==> src/rtl/wavegen_pkg.sv <==
// Shared constants, FSM encoding and BCD helper
// for the waveform rate controller.
package wavegen_pkg;
  localparam int CLK_HZ_DEF = 100_000_000;
  localparam int ACC_W_DEF  = 27;
  localparam int PH_W_DEF   = 8;
  localparam int T_MAX_DEF  = 4;
  localparam int FREQ_W     = 13;

  typedef enum logic [1:0] {
    ST_STOP = 2'd0,
    ST_RUN  = 2'd1,
    ST_PEND = 2'd2
  } state_e;

  localparam logic [1:0] WT_TRI = 2'b00;
  localparam logic [1:0] WT_SQR = 2'b01;
  localparam logic [1:0] WT_SAW = 2'b10;
  localparam logic [1:0] WT_SIN = 2'b11;

  function automatic logic [FREQ_W-1:0] bcd2bin(
    input logic [15:0] b
  );
    return FREQ_W'(b[15:12]) * FREQ_W'(1000)
         + FREQ_W'(b[11:8])  * FREQ_W'(100)
         + FREQ_W'(b[7:4])   * FREQ_W'(10)
         + FREQ_W'(b[3:0]);
  endfunction
endpackage

==> src/rtl/bcd_digit_cnt.sv <==
// One BCD digit: increments on a pulse,
// wraps MAX -> 0, no carry out.
module bcd_digit_cnt #(
  parameter logic [3:0] MAX = 4'd9
) (
  input  logic       i_clk,
  input  logic       i_clr,
  input  logic       i_inc,
  output logic [3:0] o_digit
);
  logic [3:0] r_digit;

  always_ff @(posedge i_clk) begin
    if (i_clr) begin
      r_digit <= '0;
    end else if (i_inc) begin
      r_digit <= (r_digit == MAX) ? '0
                                  : r_digit + 4'd1;
    end
  end

  assign o_digit = r_digit;
endmodule

==> src/rtl/wavegen_rate_ctrl.sv <==
// Frequency keys, phase-accumulator rate generator and
// wrap-synchronised commit of frequency / wave type.
module wavegen_rate_ctrl
  import wavegen_pkg::*;
#(
  parameter int CLK_HZ = CLK_HZ_DEF,
  parameter int ACC_W  = ACC_W_DEF,
  parameter int PH_W   = PH_W_DEF,
  parameter int T_MAX  = T_MAX_DEF
) (
  input  logic            clk100,
  input  logic            clr,
  input  logic            key_t_p,
  input  logic            key_h_p,
  input  logic            key_d_p,
  input  logic            key_u_p,
  input  logic [1:0]      wave_type_in,
  output logic [15:0]     bcd_disp,
  output logic [1:0]      wave_type,
  output logic [PH_W-1:0] phase,
  output logic            sample_en,
  output logic            running,
  output logic            pending
);
  localparam logic [ACC_W:0] LP_MOD =
    (ACC_W+1)'(CLK_HZ);

  logic [3:0]        w_t, w_h, w_d, w_u;
  logic [FREQ_W-1:0] r_freq;
  logic [ACC_W-1:0]  r_new_step, r_step, r_acc;
  logic [1:0]        r_wt_in, r_wt;
  logic [PH_W-1:0]   r_phase;
  logic              r_sen;
  state_e            r_state;

  state_e            w_nx_state;
  logic [ACC_W-1:0]  w_nx_step, w_nx_acc;
  logic [1:0]        w_nx_wt;
  logic [PH_W-1:0]   w_nx_phase;
  logic              w_nx_sen;
  logic [ACC_W:0]    w_sum;
  logic              w_hit, w_req, w_last;

  bcd_digit_cnt #(.MAX(4'(T_MAX))) u_t (
    .i_clk(clk100), .i_clr(clr),
    .i_inc(key_t_p), .o_digit(w_t));
  bcd_digit_cnt #(.MAX(4'd9)) u_h (
    .i_clk(clk100), .i_clr(clr),
    .i_inc(key_h_p), .o_digit(w_h));
  bcd_digit_cnt #(.MAX(4'd9)) u_d (
    .i_clk(clk100), .i_clr(clr),
    .i_inc(key_d_p), .o_digit(w_d));
  bcd_digit_cnt #(.MAX(4'd9)) u_u (
    .i_clk(clk100), .i_clr(clr),
    .i_inc(key_u_p), .o_digit(w_u));

  assign w_sum  = {1'b0, r_acc} + {1'b0, r_step};
  assign w_hit  = (w_sum >= LP_MOD);
  assign w_last = &r_phase;
  assign w_req  = (r_new_step != r_step) ||
                  (r_wt_in != r_wt);

  always_comb begin
    w_nx_state = r_state;
    w_nx_step  = r_step;
    w_nx_wt    = r_wt;
    w_nx_phase = r_phase;
    w_nx_acc   = r_acc;
    w_nx_sen   = 1'b0;
    unique case (r_state)
      ST_STOP: begin
        w_nx_acc = '0;
        if (w_req) begin
          w_nx_step  = r_new_step;
          w_nx_wt    = r_wt_in;
          w_nx_phase = '0;
          if (r_new_step != '0) w_nx_state = ST_RUN;
        end
      end
      ST_RUN, ST_PEND: begin
        if (w_hit) begin
          w_nx_acc   = ACC_W'(w_sum - LP_MOD);
          w_nx_sen   = 1'b1;
          w_nx_phase = r_phase + 1'b1;
        end else begin
          w_nx_acc = ACC_W'(w_sum);
        end
        if (r_state == ST_RUN) begin
          if (w_req) w_nx_state = ST_PEND;
        end else if (w_hit && w_last) begin
          // commit only at the period boundary
          w_nx_step = r_new_step;
          w_nx_wt   = r_wt_in;
          if (r_new_step == '0) begin
            w_nx_state = ST_STOP;
            w_nx_acc   = '0;
          end else begin
            w_nx_state = ST_RUN;
          end
        end
      end
      default: w_nx_state = ST_STOP;
    endcase
  end

  always_ff @(posedge clk100) begin
    if (clr) begin
      r_freq     <= '0;
      r_new_step <= '0;
      r_wt_in    <= WT_TRI;
      r_state    <= ST_STOP;
      r_step     <= '0;
      r_wt       <= WT_TRI;
      r_phase    <= '0;
      r_acc      <= '0;
      r_sen      <= 1'b0;
    end else begin
      r_freq     <= bcd2bin({w_t, w_h, w_d, w_u});
      r_new_step <= ACC_W'(r_freq) << PH_W;
      r_wt_in    <= wave_type_in;
      r_state    <= w_nx_state;
      r_step     <= w_nx_step;
      r_wt       <= w_nx_wt;
      r_phase    <= w_nx_phase;
      r_acc      <= w_nx_acc;
      r_sen      <= w_nx_sen;
    end
  end

  assign bcd_disp  = {w_t, w_h, w_d, w_u};
  assign wave_type = r_wt;
  assign phase     = r_phase;
  assign sample_en = r_sen;
  assign running   = (r_state != ST_STOP);
  assign pending   = (r_state == ST_PEND);
endmodule

==> config.mk <==
export PLATFORM = asap7
export DESIGN_NAME = wavegen_rate_ctrl
export DESIGN_NICKNAME = d
export VERILOG_FILES = /design/src/rtl/wavegen_pkg.sv /design/src/rtl/bcd_digit_cnt.sv /design/src/rtl/wavegen_rate_ctrl.sv
export SDC_FILE = /design/constraint.sdc
export NUM_CORES = 1
export LEC_CHECK = 0
export ABC_AREA = 1
export BUFFER_PORTS_ARGS = -buffer_cell BUFx2_ASAP7_75t_R
export CAP_MARGIN = 20
export CELL_PAD_IN_SITES_DETAIL_PLACEMENT = 0
export CELL_PAD_IN_SITES_GLOBAL_PLACEMENT = 1
export CORE_ASPECT_RATIO = 0.75
export CORE_UTILIZATION = 28
export CORNER = BC
export CTS_CLUSTER_DIAMETER = 40
export DETAILED_ROUTE_END_ITERATION = 7
export PLACE_DENSITY = 0.55
export SYNTH_ARGS = -nofsm -noshare
export SYNTH_HDL_FRONTEND = slang
export SYNTH_SLANG_ARGS = --single-unit
==> constraint.sdc <==
# times in ps, capacitances in fF
create_clock -name clk100 -period 1180 [get_ports clk100]
set_clock_uncertainty 15 [all_clocks]
set_input_delay 236 -clock clk100 [delete_from_list [all_inputs] [get_ports clk100]]
set_output_delay 236 -clock clk100 [all_outputs]
set_load 1 [all_outputs]
==> flow_summary_export.csv, run 1 <==
group,metric,value,unit
min_path,cell_depth_of_the_worst_hold_path,1,
routing,detailroute.via_count,6964,
yosys,syn-instance-count,923,
yosys,yosys_warnings,1,
setup_path,crit_required,1206,ps
clock_network,clk-insertion-delay-late,45,ps
routing,remaining_number_of_nets_flagged_by_the_antenna_check_after_routing,0,
global_route,vias_in_the_first_global_route,6465,
global_route,grt_remaining_overflow,0,
yosys,synth-seq-cells,89,
setup_path,worst_setup_path_type,"flop to flop",
clock_network,cts_buf_count,9,
placed_design,port_buffers,36,
power,p_leak,0.0742,uW
setup_path,critical_path_buf_inv_count,2,
clock_network,post_cts_hold_buffer_count,0,
layout,layout-area-overhead-vs-synth,5.44,%
layout,drive_above_1_share,23.0,%
routing,vias_per_cell,6.52,
timing,final_max_slew_viol_count,0,
clock_network,postCtsSetupBuffers,0,
clock_network,cts_num_sinks,89,
routing,detailedRoute.firstIterationViolations,121,
run,max-cap-violations,0,
timing,finalHoldViolCount,0,
status,status,"finished clean",
min_path,hold_class,"flop to flop",
die,die_w,24.8,um
setup_path,timing.reg2reg.worst_path_depth,16,
global_route,grt_first_pass_wirelength,3330,um
timing,grt_setup_unrepaired,"false",
timing,fmaxAchievable,1.87,GHz
clock_network,clock_tree.root_cell,"BUFx8_ASAP7_75t_R",
setup_path,crit_family,"compound AO/OA/AOI/OAI gates",
layout,antenna_cells,0,
routing,dr.pass1.iters,4,
timing,final_critical_path_setup_slack,646,ps
layout,filler_cell_count,1814,
yosys,yosys.cell_types.count,34,
timing,final.period_utilization,45.3,%
clock_network,cts_tree,"built",
die,placementRows,63,
clock_network,cts-resized-gates,0,
routing,totalWireLength,2070,um
setup_path,cpPeakStageDelay,91,ps
setup_path,critical-path-slowest-cell,"OAI21x1_ASAP7_75t_R",
setup_path,timing.critical_path.from_type,"flop",
timing,setup_viol_count_final,0,
clock_network,max-clock-path-buffers,2,
setup_path,critical_path.endpoint_type,"flop",
global_route,gr-usage-all-layers,5.50,%
placed_design,hpwlAfterDp,1630,um
timing,worst-slew-pin-transition,198,ps
layout,final_net_count,955,
routing,wl_per_cell,1.94,um
routing,wl_m3,856,um
yosys,syn_area,109,um^2
die,die_y_extent,19.1,um
clock_network,ctsHtreeMaxLevel,3,
die,placeableCoreArea,387,um^2
global_route,grt_start_max_net_pins,46,
timing,finalCriticalPeriod,534,ps
power,ir_worst_vdd,1050,uV
yosys,synth-main-ff-cell,"DFFHQNx1_ASAP7_75t_R",
setup_path,critical_path_cell_count,16,
routing,route.detailed.drc,0,
setup_path,arrival,561,ps
routing,wl_m2,1090,um
timing,maxSlewHeadroom,38.1,%
die,design.die.area,474,um^2
yosys,ys_async_sr_fraction,0,%
power,pwr_density_cell,3890,nW/um^2
routing,m4_wirelength,100,um
die,num_io_pins,37,
timing,post_route_setup_tns,0,ps
clock_network,clk_pin_slew,17,ps
yosys,syn-mean-instance-area,0.118,um^2
placed_design,gp_congestion,0.549,
die,start_util,28.3,%
placed_design,place_ws,633,ps
setup_path,critical_path.cell_chain,"NOR2x1, INVx1, FAx1, NOR2x1, NAND2x2, INVx2, NAND2x2, NOR2x2, NOR2x1, NAND2x2, OAI21x1, AOI21x1, OAI21x1, OAI21x1, NAND3x1, AOI21x1",
yosys,synth-seq-area-share,23.8,%
yosys,synth_nets,941,
setup_path,timing.critical_path.fanout_max,22,
==> logic make-up (layout without fill, tap and decap cells) <==
logic type / after synthesis / in the layout / share of synthesized area, %
buffers and inverters: 190 / 209 / 9.74
XOR/XNOR: 70 / 70 / 10.3
adder cells (fa/ha/maj): 11 / 11 / 1.99
AO/OA/AOI/OAI: 223 / 223 / 23.1
flip-flops: 89 / 89 / 23.8
AND/OR/NAND/NOR: 340 / 340 / 31.1
==> flip-flops by register name (all words and copies together) (netlist names) <==
signal	count
u_t.o_digit	4
wave_type	2
u_d.o_digit	4
r_wt_in	2
r_freq	13
r_step	13
r_new_step	13
u_u.o_digit	4
sample_en	1
phase	8
r_state	2
r_acc	19
u_h.o_digit	4
==> placed cells by master (no fill, tap or decap), types with 2 or more instances in the layout <==
| cell | count |
|---|---|
| NAND2x1_ASAP7_75t_R | 83 |
| INVx5_ASAP7_75t_R | 2 |
| AOI21x1_ASAP7_75t_R | 80 |
| XNOR2x2_ASAP7_75t_R | 21 |
| OA211x2_ASAP7_75t_R | 8 |
| NAND3x1_ASAP7_75t_R | 31 |
| FAx1_ASAP7_75t_R | 10 |
| AND4x1_ASAP7_75t_R | 8 |
| BUFx2_ASAP7_75t_R | 36 |
| AND2x2_ASAP7_75t_R | 34 |
| NOR2x1_ASAP7_75t_R | 129 |
| INVx2_ASAP7_75t_R | 6 |
| NAND2x2_ASAP7_75t_R | 11 |
| OAI21x1_ASAP7_75t_R | 75 |
| AO32x1_ASAP7_75t_R | 2 |
| OR4x1_ASAP7_75t_R | 2 |
| OA21x2_ASAP7_75t_R | 26 |
| AND3x1_ASAP7_75t_R | 22 |
| AO21x1_ASAP7_75t_R | 26 |
| XOR2x2_ASAP7_75t_R | 46 |
| AND5x1_ASAP7_75t_R | 2 |
| BUFx8_ASAP7_75t_R | 9 |
| INVx1_ASAP7_75t_R | 148 |
| NOR3x1_ASAP7_75t_R | 9 |
| AOI211x1_ASAP7_75t_R | 5 |
| INVx8_ASAP7_75t_R | 2 |
| XNOR2x1_ASAP7_75t_R | 2 |
| DFFHQNx1_ASAP7_75t_R | 89 |
| NOR2x2_ASAP7_75t_R | 9 |
==> final cells by class <==
cell class,instances,area (um^2),share of cell area [%]
multi-input cells,644,72.7,63.1
well taps,126,3.67,3.19
inverters,154,6.82,5.92
flip-flops and latches,89,26.0,22.5
clock buffers,10,2.01,1.75
repair buffers,39,3.15,2.73
clock inverters,6,0.933,0.810
==> power breakdown <==
part	total [uW]	switching, uW	internal, uW
sequential	147	14.1	133
clock	103	51.9	51.2
combinational	198	126	71.7
==> worst paths after layout <==
| check | from | slack (ps) | end |
|---|---|---|---|
| hold reg to reg | r_freq[0]$_SDFF_PP0_ | 16 | r_new_step[8]$_SDFF_PP0_ |
| setup reg to reg | r_step[8]$_SDFFE_PP0P_ | 646 | r_acc[23]$_SDFFE_PP0P_ |
| setup / recovery | r_step[8]$_SDFFE_PP0P_ | 646 | r_acc[23]$_SDFFE_PP0P_ |
| hold / removal | r_freq[0]$_SDFF_PP0_ | 16 | r_new_step[8]$_SDFF_PP0_ |
==> worst register-to-register path, stage delays in order (launching register included) <==
cell	delay (ps)
DFFHQNx1_ASAP7_75t_R	48
NOR2x1_ASAP7_75t_R	18
INVx1_ASAP7_75t_R	13
FAx1_ASAP7_75t_R	59
NOR2x1_ASAP7_75t_R	27
NAND2x2_ASAP7_75t_R	20
INVx2_ASAP7_75t_R	11
NAND2x2_ASAP7_75t_R	16
NOR2x2_ASAP7_75t_R	11
NOR2x1_ASAP7_75t_R	16
NAND2x2_ASAP7_75t_R	11
OAI21x1_ASAP7_75t_R	18
AOI21x1_ASAP7_75t_R	22
OAI21x1_ASAP7_75t_R	84
OAI21x1_ASAP7_75t_R	93
NAND3x1_ASAP7_75t_R	43
AOI21x1_ASAP7_75t_R	10
==> per-stage QoR <==
stage | cells | power [uW] | hold WS [ps] | util (%) | area, um^2
CTS | 1068 | 453 | 17.1 | 29.8 | 115
global placement | 1050 | 350 | 18.2 | 28.9 | 112
global route | 1068 | 466 | 17.9 | 29.8 | 115
finish | 1068 | 448 | 16.1 | 29.8 | 115
detailed placement | 1052 | 351 | 18.1 | 29.0 | 112
floorplan | 923 | 346 | 17.8 | - | 109
==> layer usage <==
layer / GRT usage, % / vias up / part of all wire (%)
M4: 1.59 / 31 / 4.8
M6: 0 / 0 / 0
M5: 1.03 / 0 / 1.4
M7: 0 / - / 0
M1: - / 2915 / -
M2: 15.3 / 3842 / 52
M3: 9.15 / 176 / 41
==> synthesized netlist by cell type (6+ instances only) <==
library cell / number / share of area (%)
AND4x1_ASAP7_75t_R: 8 / 0.75
BUFx2_ASAP7_75t_R: 16 / 1.1
AO21x1_ASAP7_75t_R: 26 / 2.1
NOR3x1_ASAP7_75t_R: 9 / 1.3
NAND2x2_ASAP7_75t_R: 11 / 1.5
NAND3x1_ASAP7_75t_R: 31 / 4.6
XNOR2x2_ASAP7_75t_R: 21 / 3.1
NOR2x2_ASAP7_75t_R: 9 / 1.2
AND2x2_ASAP7_75t_R: 34 / 2.7
NOR2x1_ASAP7_75t_R: 129 / 10
XOR2x2_ASAP7_75t_R: 46 / 6.8
OAI21x1_ASAP7_75t_R: 75 / 8.0
AND3x1_ASAP7_75t_R: 22 / 1.8
INVx2_ASAP7_75t_R: 6 / 0.32
OA21x2_ASAP7_75t_R: 26 / 2.4
AOI21x1_ASAP7_75t_R: 80 / 8.5
BUFx6f_ASAP7_75t_R: 8 / 1.1
OA211x2_ASAP7_75t_R: 8 / 0.85
FAx1_ASAP7_75t_R: 10 / 1.9
DFFHQNx1_ASAP7_75t_R: 89 / 24
INVx1_ASAP7_75t_R: 148 / 5.9
NAND2x1_ASAP7_75t_R: 83 / 6.6
BUFx3_ASAP7_75t_R: 6 / 0.48
Note: power is estimated with default switching activity, not from simulation.
==> run 2: changes to the inputs <==
- ABC_AREA: 1 -> 0
- PLACE_DENSITY: 0.55 -> 0.56
- clock period: 1180 -> 460 ps (I/O delays scaled with it)
==> run 2 against run 1 <==
  * Sequential share of layout area is 2.8 points higher
  * Utilization is 0.95 points higher
  * Die area is 12% lower
==> flow_summary_export.csv, run 2 <==
group,metric,value,unit
yosys,synth-seq-area-share,27.2,%
routing,remaining_number_of_nets_flagged_by_the_antenna_check_after_routing,0,
routing,vias_per_cell,7.17,
setup_path,critical_path.endpoint_type,"flop",
power,pwr_density_cell,14700,nW/um^2
routing,dr.pass1.iters,4,
setup_path,critical_path_buf_inv_count,0,
setup_path,arrival,442,ps
clock_network,cts_num_sinks,89,
die,num_io_pins,37,
timing,final_max_slew_viol_count,0,
yosys,synth_nets,775,
timing,final.period_utilization,91.9,%
power,ir_worst_vdd,3750,uV
placed_design,gp_congestion,0.538,
clock_network,clock_tree.root_cell,"BUFx8_ASAP7_75t_R",
yosys,synth_commonest_cells,"89 x DFFHQNx1_ASAP7_75t_R, 78 x INVx1_ASAP7_75t_R, 48 x NAND2x1_ASAP7_75t_R",
layout,fin_cells,899,
timing,post_route_setup_tns,0,ps
die,design.die.area,419,um^2
min_path,hold_class,"flop to flop",
yosys,syn-instance-count,757,
setup_path,crit_family,"adder cells",
setup_path,critical-path-slowest-cell,"FAx1_ASAP7_75t_R",
yosys,synth_area_leaders,"DFFHQNx1_ASAP7_75t_R 27%, XNOR2x2_ASAP7_75t_R 6.4%, NAND2x1_ASAP7_75t_R 4.4%, OA21x2_ASAP7_75t_R 4.4%, XOR2x2_ASAP7_75t_R 4.4%",
routing,route.detailed.drc,0,
layout,layout.area.seq,26.0,um^2
power,p_leak,0.0706,uW
clock_network,clk-insertion-delay-late,43,ps
die,die_y_extent,18.0,um
routing,wl_per_cell,2.12,um
global_route,gr-usage-all-layers,5.51,%
yosys,ys_async_sr_fraction,0,%
yosys,yosysMostFrequentCell,"DFFHQNx1_ASAP7_75t_R",
routing,detailedRoute.firstIterationViolations,177,
timing,finalCriticalPeriod,423,ps
clock_network,cts_buf_count,9,
die,start_util,28.6,%
placed_design,hpwlAfterDp,1480,um
layout,final_common_cell,"DFFHQNx1_ASAP7_75t_R",
timing,fmaxAchievable,2.36,GHz
global_route,grt_remaining_overflow,0,
global_route,grt_first_pass_wirelength,2970,um
setup_path,critical_path.cell_chain,"XOR2x2, FAx1, FAx1, AND3x1, MAJx2, NAND2x1, AO221x1, AND3x1, NOR2x1, OA211x2, AO221x1, XNOR2x2, AND2x2",
yosys,synth_largest_type_area_fraction,27.2,%
clock_network,max-clock-path-buffers,2,
global_route,globalRoutem2Util,15.9,%
run,max-cap-violations,0,
timing,setup_viol_count_final,0,
global_route,grt_util_m4,1.10,%
layout,finalInstanceArea,102,um^2
die,placeableCoreArea,333,um^2
layout,filler_cell_count,1529,
yosys,yosys.cell_types.count,48,
yosys,synth_area_leader_cell,"DFFHQNx1_ASAP7_75t_R",
layout,regMostFlops,"r_acc",
yosys,yosys_warnings,1,
timing,maxSlewHeadroom,59.3,%
routing,detailroute.via_count,6446,
die,placementRows,58,
power,power,1500,uW
setup_path,cpPeakStageDelay,61,ps
global_route,vias_in_the_first_global_route,5724,
routing,totalWireLength,1900,um
clock_network,cts_tree,"built",
die,die_w,23.3,um
clock_network,post_cts_hold_buffer_count,0,
clock_network,postCtsSetupBuffers,0,
placed_design,dpl-instance-area,99.0,um^2
layout,layout-area-overhead-vs-synth,7.43,%
clock_network,clk_pin_slew,14,ps
global_route,grt_util_m3,9.08,%
layout,largest_register_ffs,19,
status,status,"finished clean",
timing,worst-slew-pin-transition,130,ps
global_route,grt_start_max_net_pins,26,
yosys,syn-mean-instance-area,0.126,um^2
yosys,synth-seq-cells,89,
placed_design,port_buffers,36,
setup_path,timing.critical_path.fanout_max,5,
global_route,top_usage_layer,"M2",
setup_path,timing.critical_path.from_type,"flop",
timing,grt_setup_unrepaired,"false",
layout,footprint_of_the_multi_input_gates,62.3,um^2
clock_network,cts-resized-gates,0,
setup_path,worst_setup_path_type,"flop to flop",
placed_design,placed_cells_incl_taps,883,
setup_path,crit_required,479,ps
yosys,synth-main-ff-cell,"DFFHQNx1_ASAP7_75t_R",
layout,antenna_cells,0,
timing,finalHoldViolCount,0,
clock_network,ctsHtreeMaxLevel,3,
yosys,syn_area,95.3,um^2
layout,drive_above_1_share,39.2,%
layout,most-common-layout-cells,"89 x DFFHQNx1_ASAP7_75t_R, 78 x INVx1_ASAP7_75t_R, 48 x NAND2x1_ASAP7_75t_R",
layout,final_net_count,796,
run 2: cell families after synthesis:
kind of cell	after synthesis	synth area share (%)
buffers and inverters	120	7.48
AOI/OAI and AO/OA	199	25.1
and+or+nand+nor	260	25.1
adders and majority gates	21	3.65
xor gates and xnor gates	68	11.5
DFF	89	27.2
run 2: through the flow:
step | hold slack (ps) | util (%) | setup WS, ps
2_1_floorplan | 17.8 | - | 38.8
3_3_place_gp | 18.0 | 29.7 | 38.3
3_5_place_dp | 18.1 | 29.7 | 33.1
4_1_cts | 16.9 | 30.7 | 35.9
5_1_grt | 17.4 | 30.7 | 17.5
6_report | 16.7 | 30.7 | 37.1
run 2: layout make-up:
type,count,area share (%)
multi-input cells,548,60.8
flip-flops and latches,89,25.3
repair buffers,52,3.93
inverters,78,3.33
well taps,116,3.30
clock buffers,14,3.12
clock inverters,2,0.199
run 2: worst paths after layout:
check             cells after the start  slack, ps                   endpoint                        start
setup reg to reg                     13         37      r_freq[10]$_SDFF_PP0_  u_d.o_digit[0]$_SDFFE_PP0P_
setup / recovery                     13         37      r_freq[10]$_SDFF_PP0_  u_d.o_digit[0]$_SDFFE_PP0P_
hold / removal                        1         17  r_new_step[12]$_SDFF_PP0_         r_freq[4]$_SDFF_PP0_
hold reg to reg                       1         17  r_new_step[12]$_SDFF_PP0_         r_freq[4]$_SDFF_PP0_
run 2: routing by layer:
layer  up-vias  wire length [um]
M7           -                 0
M6           0                 0
M4          33                79
M5           0                28
M3         223               773
M1        2610                 -
M2        3580              1020
run 2: report_power, final:
part | internal [uW] | switching (uW) | total (uW)
clock network | 196 | 116 | 312
registers | 379 | 83.7 | 462
logic | 357 | 370 | 727
total | 932 | 569 | 1500
==> run 3: changes to the inputs <==
- clock period: 460 -> 340 ps (I/O delays scaled with it)
==> run 3 against run 2 <==
  * The flow now finishes with violations (negative setup slack)
  * Largest cell class unchanged
  * Utilization increased by 4.5 points
  * Non-clock buffer count increased by 154
  * Setup slack got worse by 83 ps
  * Critical endpoint unchanged
  * Highest routed layer unchanged
  * Critical path depth increased by 1
  * Flip-flop and latch count unchanged
==> flow_summary_export.csv, run 3 (synthesis results as in run 2) <==
group,metric,value,unit
power,pwr_density_cell,19500,nW/um^2
layout,most-common-layout-cells,"155 x BUFx3_ASAP7_75t_R, 89 x DFFHQNx1_ASAP7_75t_R, 77 x INVx1_ASAP7_75t_R",
timing,finalHoldViolCount,0,
timing,hold_slack,16.5,ps
power,power,2290,uW
setup_path,arrival,406,ps
placed_design,port_buffers,36,
die,die_y_extent,18.0,um
setup_path,critical_path_buf_inv_count,1,
layout,regMostFlops,"r_acc",
layout,drive_above_1_share,50.9,%
die,placeableCoreArea,333,um^2
power,p_leak,0.0909,uW
setup_path,timing.critical_path.from_type,"flop",
routing,detailroute.via_count,7095,
setup_path,crit_family,"adder cells",
die,start_util,28.6,%
clock_network,post_cts_hold_buffer_count,0,
clock_network,cts_tree,"built",
setup_path,critical_path.cell_chain,"XOR2x2, FAx1, BUFx3, FAx1, AND3x2, MAJx2, NAND2x2, AO221x1, AND3x4, NOR2x2, OA211x2, AO221x1, XNOR2x2, AND2x2",
min_path,hold_class,"flop to flop",
layout,layout-area-overhead-vs-synth,23.1,%
setup_path,cpPeakStageDelay,46,ps
global_route,grt_remaining_overflow,0,
clock_network,cts_num_sinks,89,
status,status,"complete, but fails checks",
clock_network,max-clock-path-buffers,2,
global_route,vias_in_the_first_global_route,6270,
layout,finalInstanceArea,117,um^2
timing,finalCriticalPeriod,386,ps
global_route,grt_start_max_net_pins,23,
die,die_w,23.3,um
global_route,grt_first_pass_wirelength,3230,um
routing,totalWireLength,2080,um
clock_network,clock_tree.root_cell,"BUFx8_ASAP7_75t_R",
timing,worst-slew-pin-transition,129,ps
placed_design,hpwlAfterDp,1640,um
routing,wl_per_cell,1.97,um
layout,post-route-util,35.2,%
setup_path,crit_required,360,ps
routing,remaining_number_of_nets_flagged_by_the_antenna_check_after_routing,0,
clock_network,clk-insertion-delay-late,43,ps
setup_path,critical_path.endpoint_type,"flop",
timing,fmaxAchievable,2.59,GHz
routing,route.detailed.drc,0,
placed_design,dpl-instance-area,111,um^2
run,max-cap-violations,0,
layout,antenna_cells,0,
setup_path,worst_setup_path_type,"flop to flop",
status,violations,"negative setup slack",
clock_network,cts_buf_count,9,
clock_network,ctsHtreeMaxLevel,3,
power,ir_worst_vdd,4730,uV
setup_path,timing.critical_path.fanout_max,4,
placed_design,place_ws,-55.8,ps
layout,largest_register_ffs,19,
routing,dr.pass1.iters,4,
die,design.die.area,419,um^2
timing,final_max_slew_viol_count,0,
die,num_io_pins,37,
layout,final_common_cell,"BUFx3_ASAP7_75t_R",
global_route,gr-usage-all-layers,6.08,%
placed_design,gp_congestion,0.542,
timing,maxSlewHeadroom,59.7,%
timing,grt_setup_unrepaired,"true",
routing,detailedRoute.firstIterationViolations,183,
setup_path,critical-path-slowest-cell,"DFFHQNx1_ASAP7_75t_R",
timing,final_critical_path_setup_slack,-45.8,ps
routing,vias_per_cell,6.73,
timing,final.period_utilization,113,%
die,placementRows,58,
clock_network,clk_pin_slew,15,ps
timing,setup_viol_count_final,49,
layout,final_net_count,952,
## run 3: changes by cell type in the layout (fill, tap and decap cells not counted), sizes merged
cell,previous run,this run
AND2,46,47
OA21,41,42
BUF,66,220
## run 3: worst register-to-register path: cells and delay by family (launching register included)
kind / cells / stage delay [ps]
xor+xnor: 2 / 50
buf+inv: 1 / 18
compound gates: 3 / 71
fa+ha+maj: 3 / 101
simple gates: 5 / 77
flops: 1 / 46
## run 3: report_power, final
part           leakage (uW)  total (uW)  internal (uW)  switching (uW)
clock network       0.00238         350            197             152
registers            0.0145         583            512            71.4
logic                0.0740        1350            719             633
total                0.0909        2290           1430             857
## run 3: worst paths after layout
check                              start                  endpoint  slack, ps  cells after the start
max reg2reg  u_d.o_digit[0]$_SDFFE_PP0P_     r_freq[10]$_SDFF_PP0_        -46                     14
max          u_d.o_digit[0]$_SDFFE_PP0P_     r_freq[10]$_SDFF_PP0_        -46                     14
min                 r_freq[0]$_SDFF_PP0_  r_new_step[8]$_SDFF_PP0_         16                      1
min reg2reg         r_freq[0]$_SDFF_PP0_  r_new_step[8]$_SDFF_PP0_         16                      1
## run 3: through the flow
| stage | setup TNS (ps) | cells |
|---|---|---|
| after floorplan | -1224 | 757 |
| after global placement | -1310 | 1014 |
| after detailed placement | -1301 | 1014 |
| after CTS | -1017 | 1044 |
| after global routing | -1870 | 1055 |
| final | -1215 | 1055 |
## run 3: metal layers
metal	vias up	share of wire (%)	routed length (um)	GRT usage [%]
M4	33	4.3	90	1.53
M1	2925	-	-	-
M5	0	1.3	26	1.02
M6	0	0	0	0
M3	192	42	870	10.2
M7	-	0	0	0
M2	3945	52	1090	17.2
## run 3: layout make-up
| class | instances | area [um^2] |
|---|---|---|
| Clock buffer | 14 | 2.51 |
| Clock inverter | 2 | 0.190 |
| Fill cell | 1637 | 216 |
| Inverter | 78 | 3.43 |
| Multi-Input combinational cell | 550 | 63.6 |
| Sequential cell | 89 | 26.0 |
| Tap cell | 116 | 3.38 |
| Timing Repair Buffer | 206 | 18.3 |
## run 3: repair_timing
| action | 4_1_cts | 5_1_grt |
|---|---|---|
| setup endpoints to repair | 50 | 51 |
| pin swaps | 53 | 30 |
| setup buffers | 12 | 11 |
| cloned | 2 | 1 |
| resized for setup | 19 | 6 |
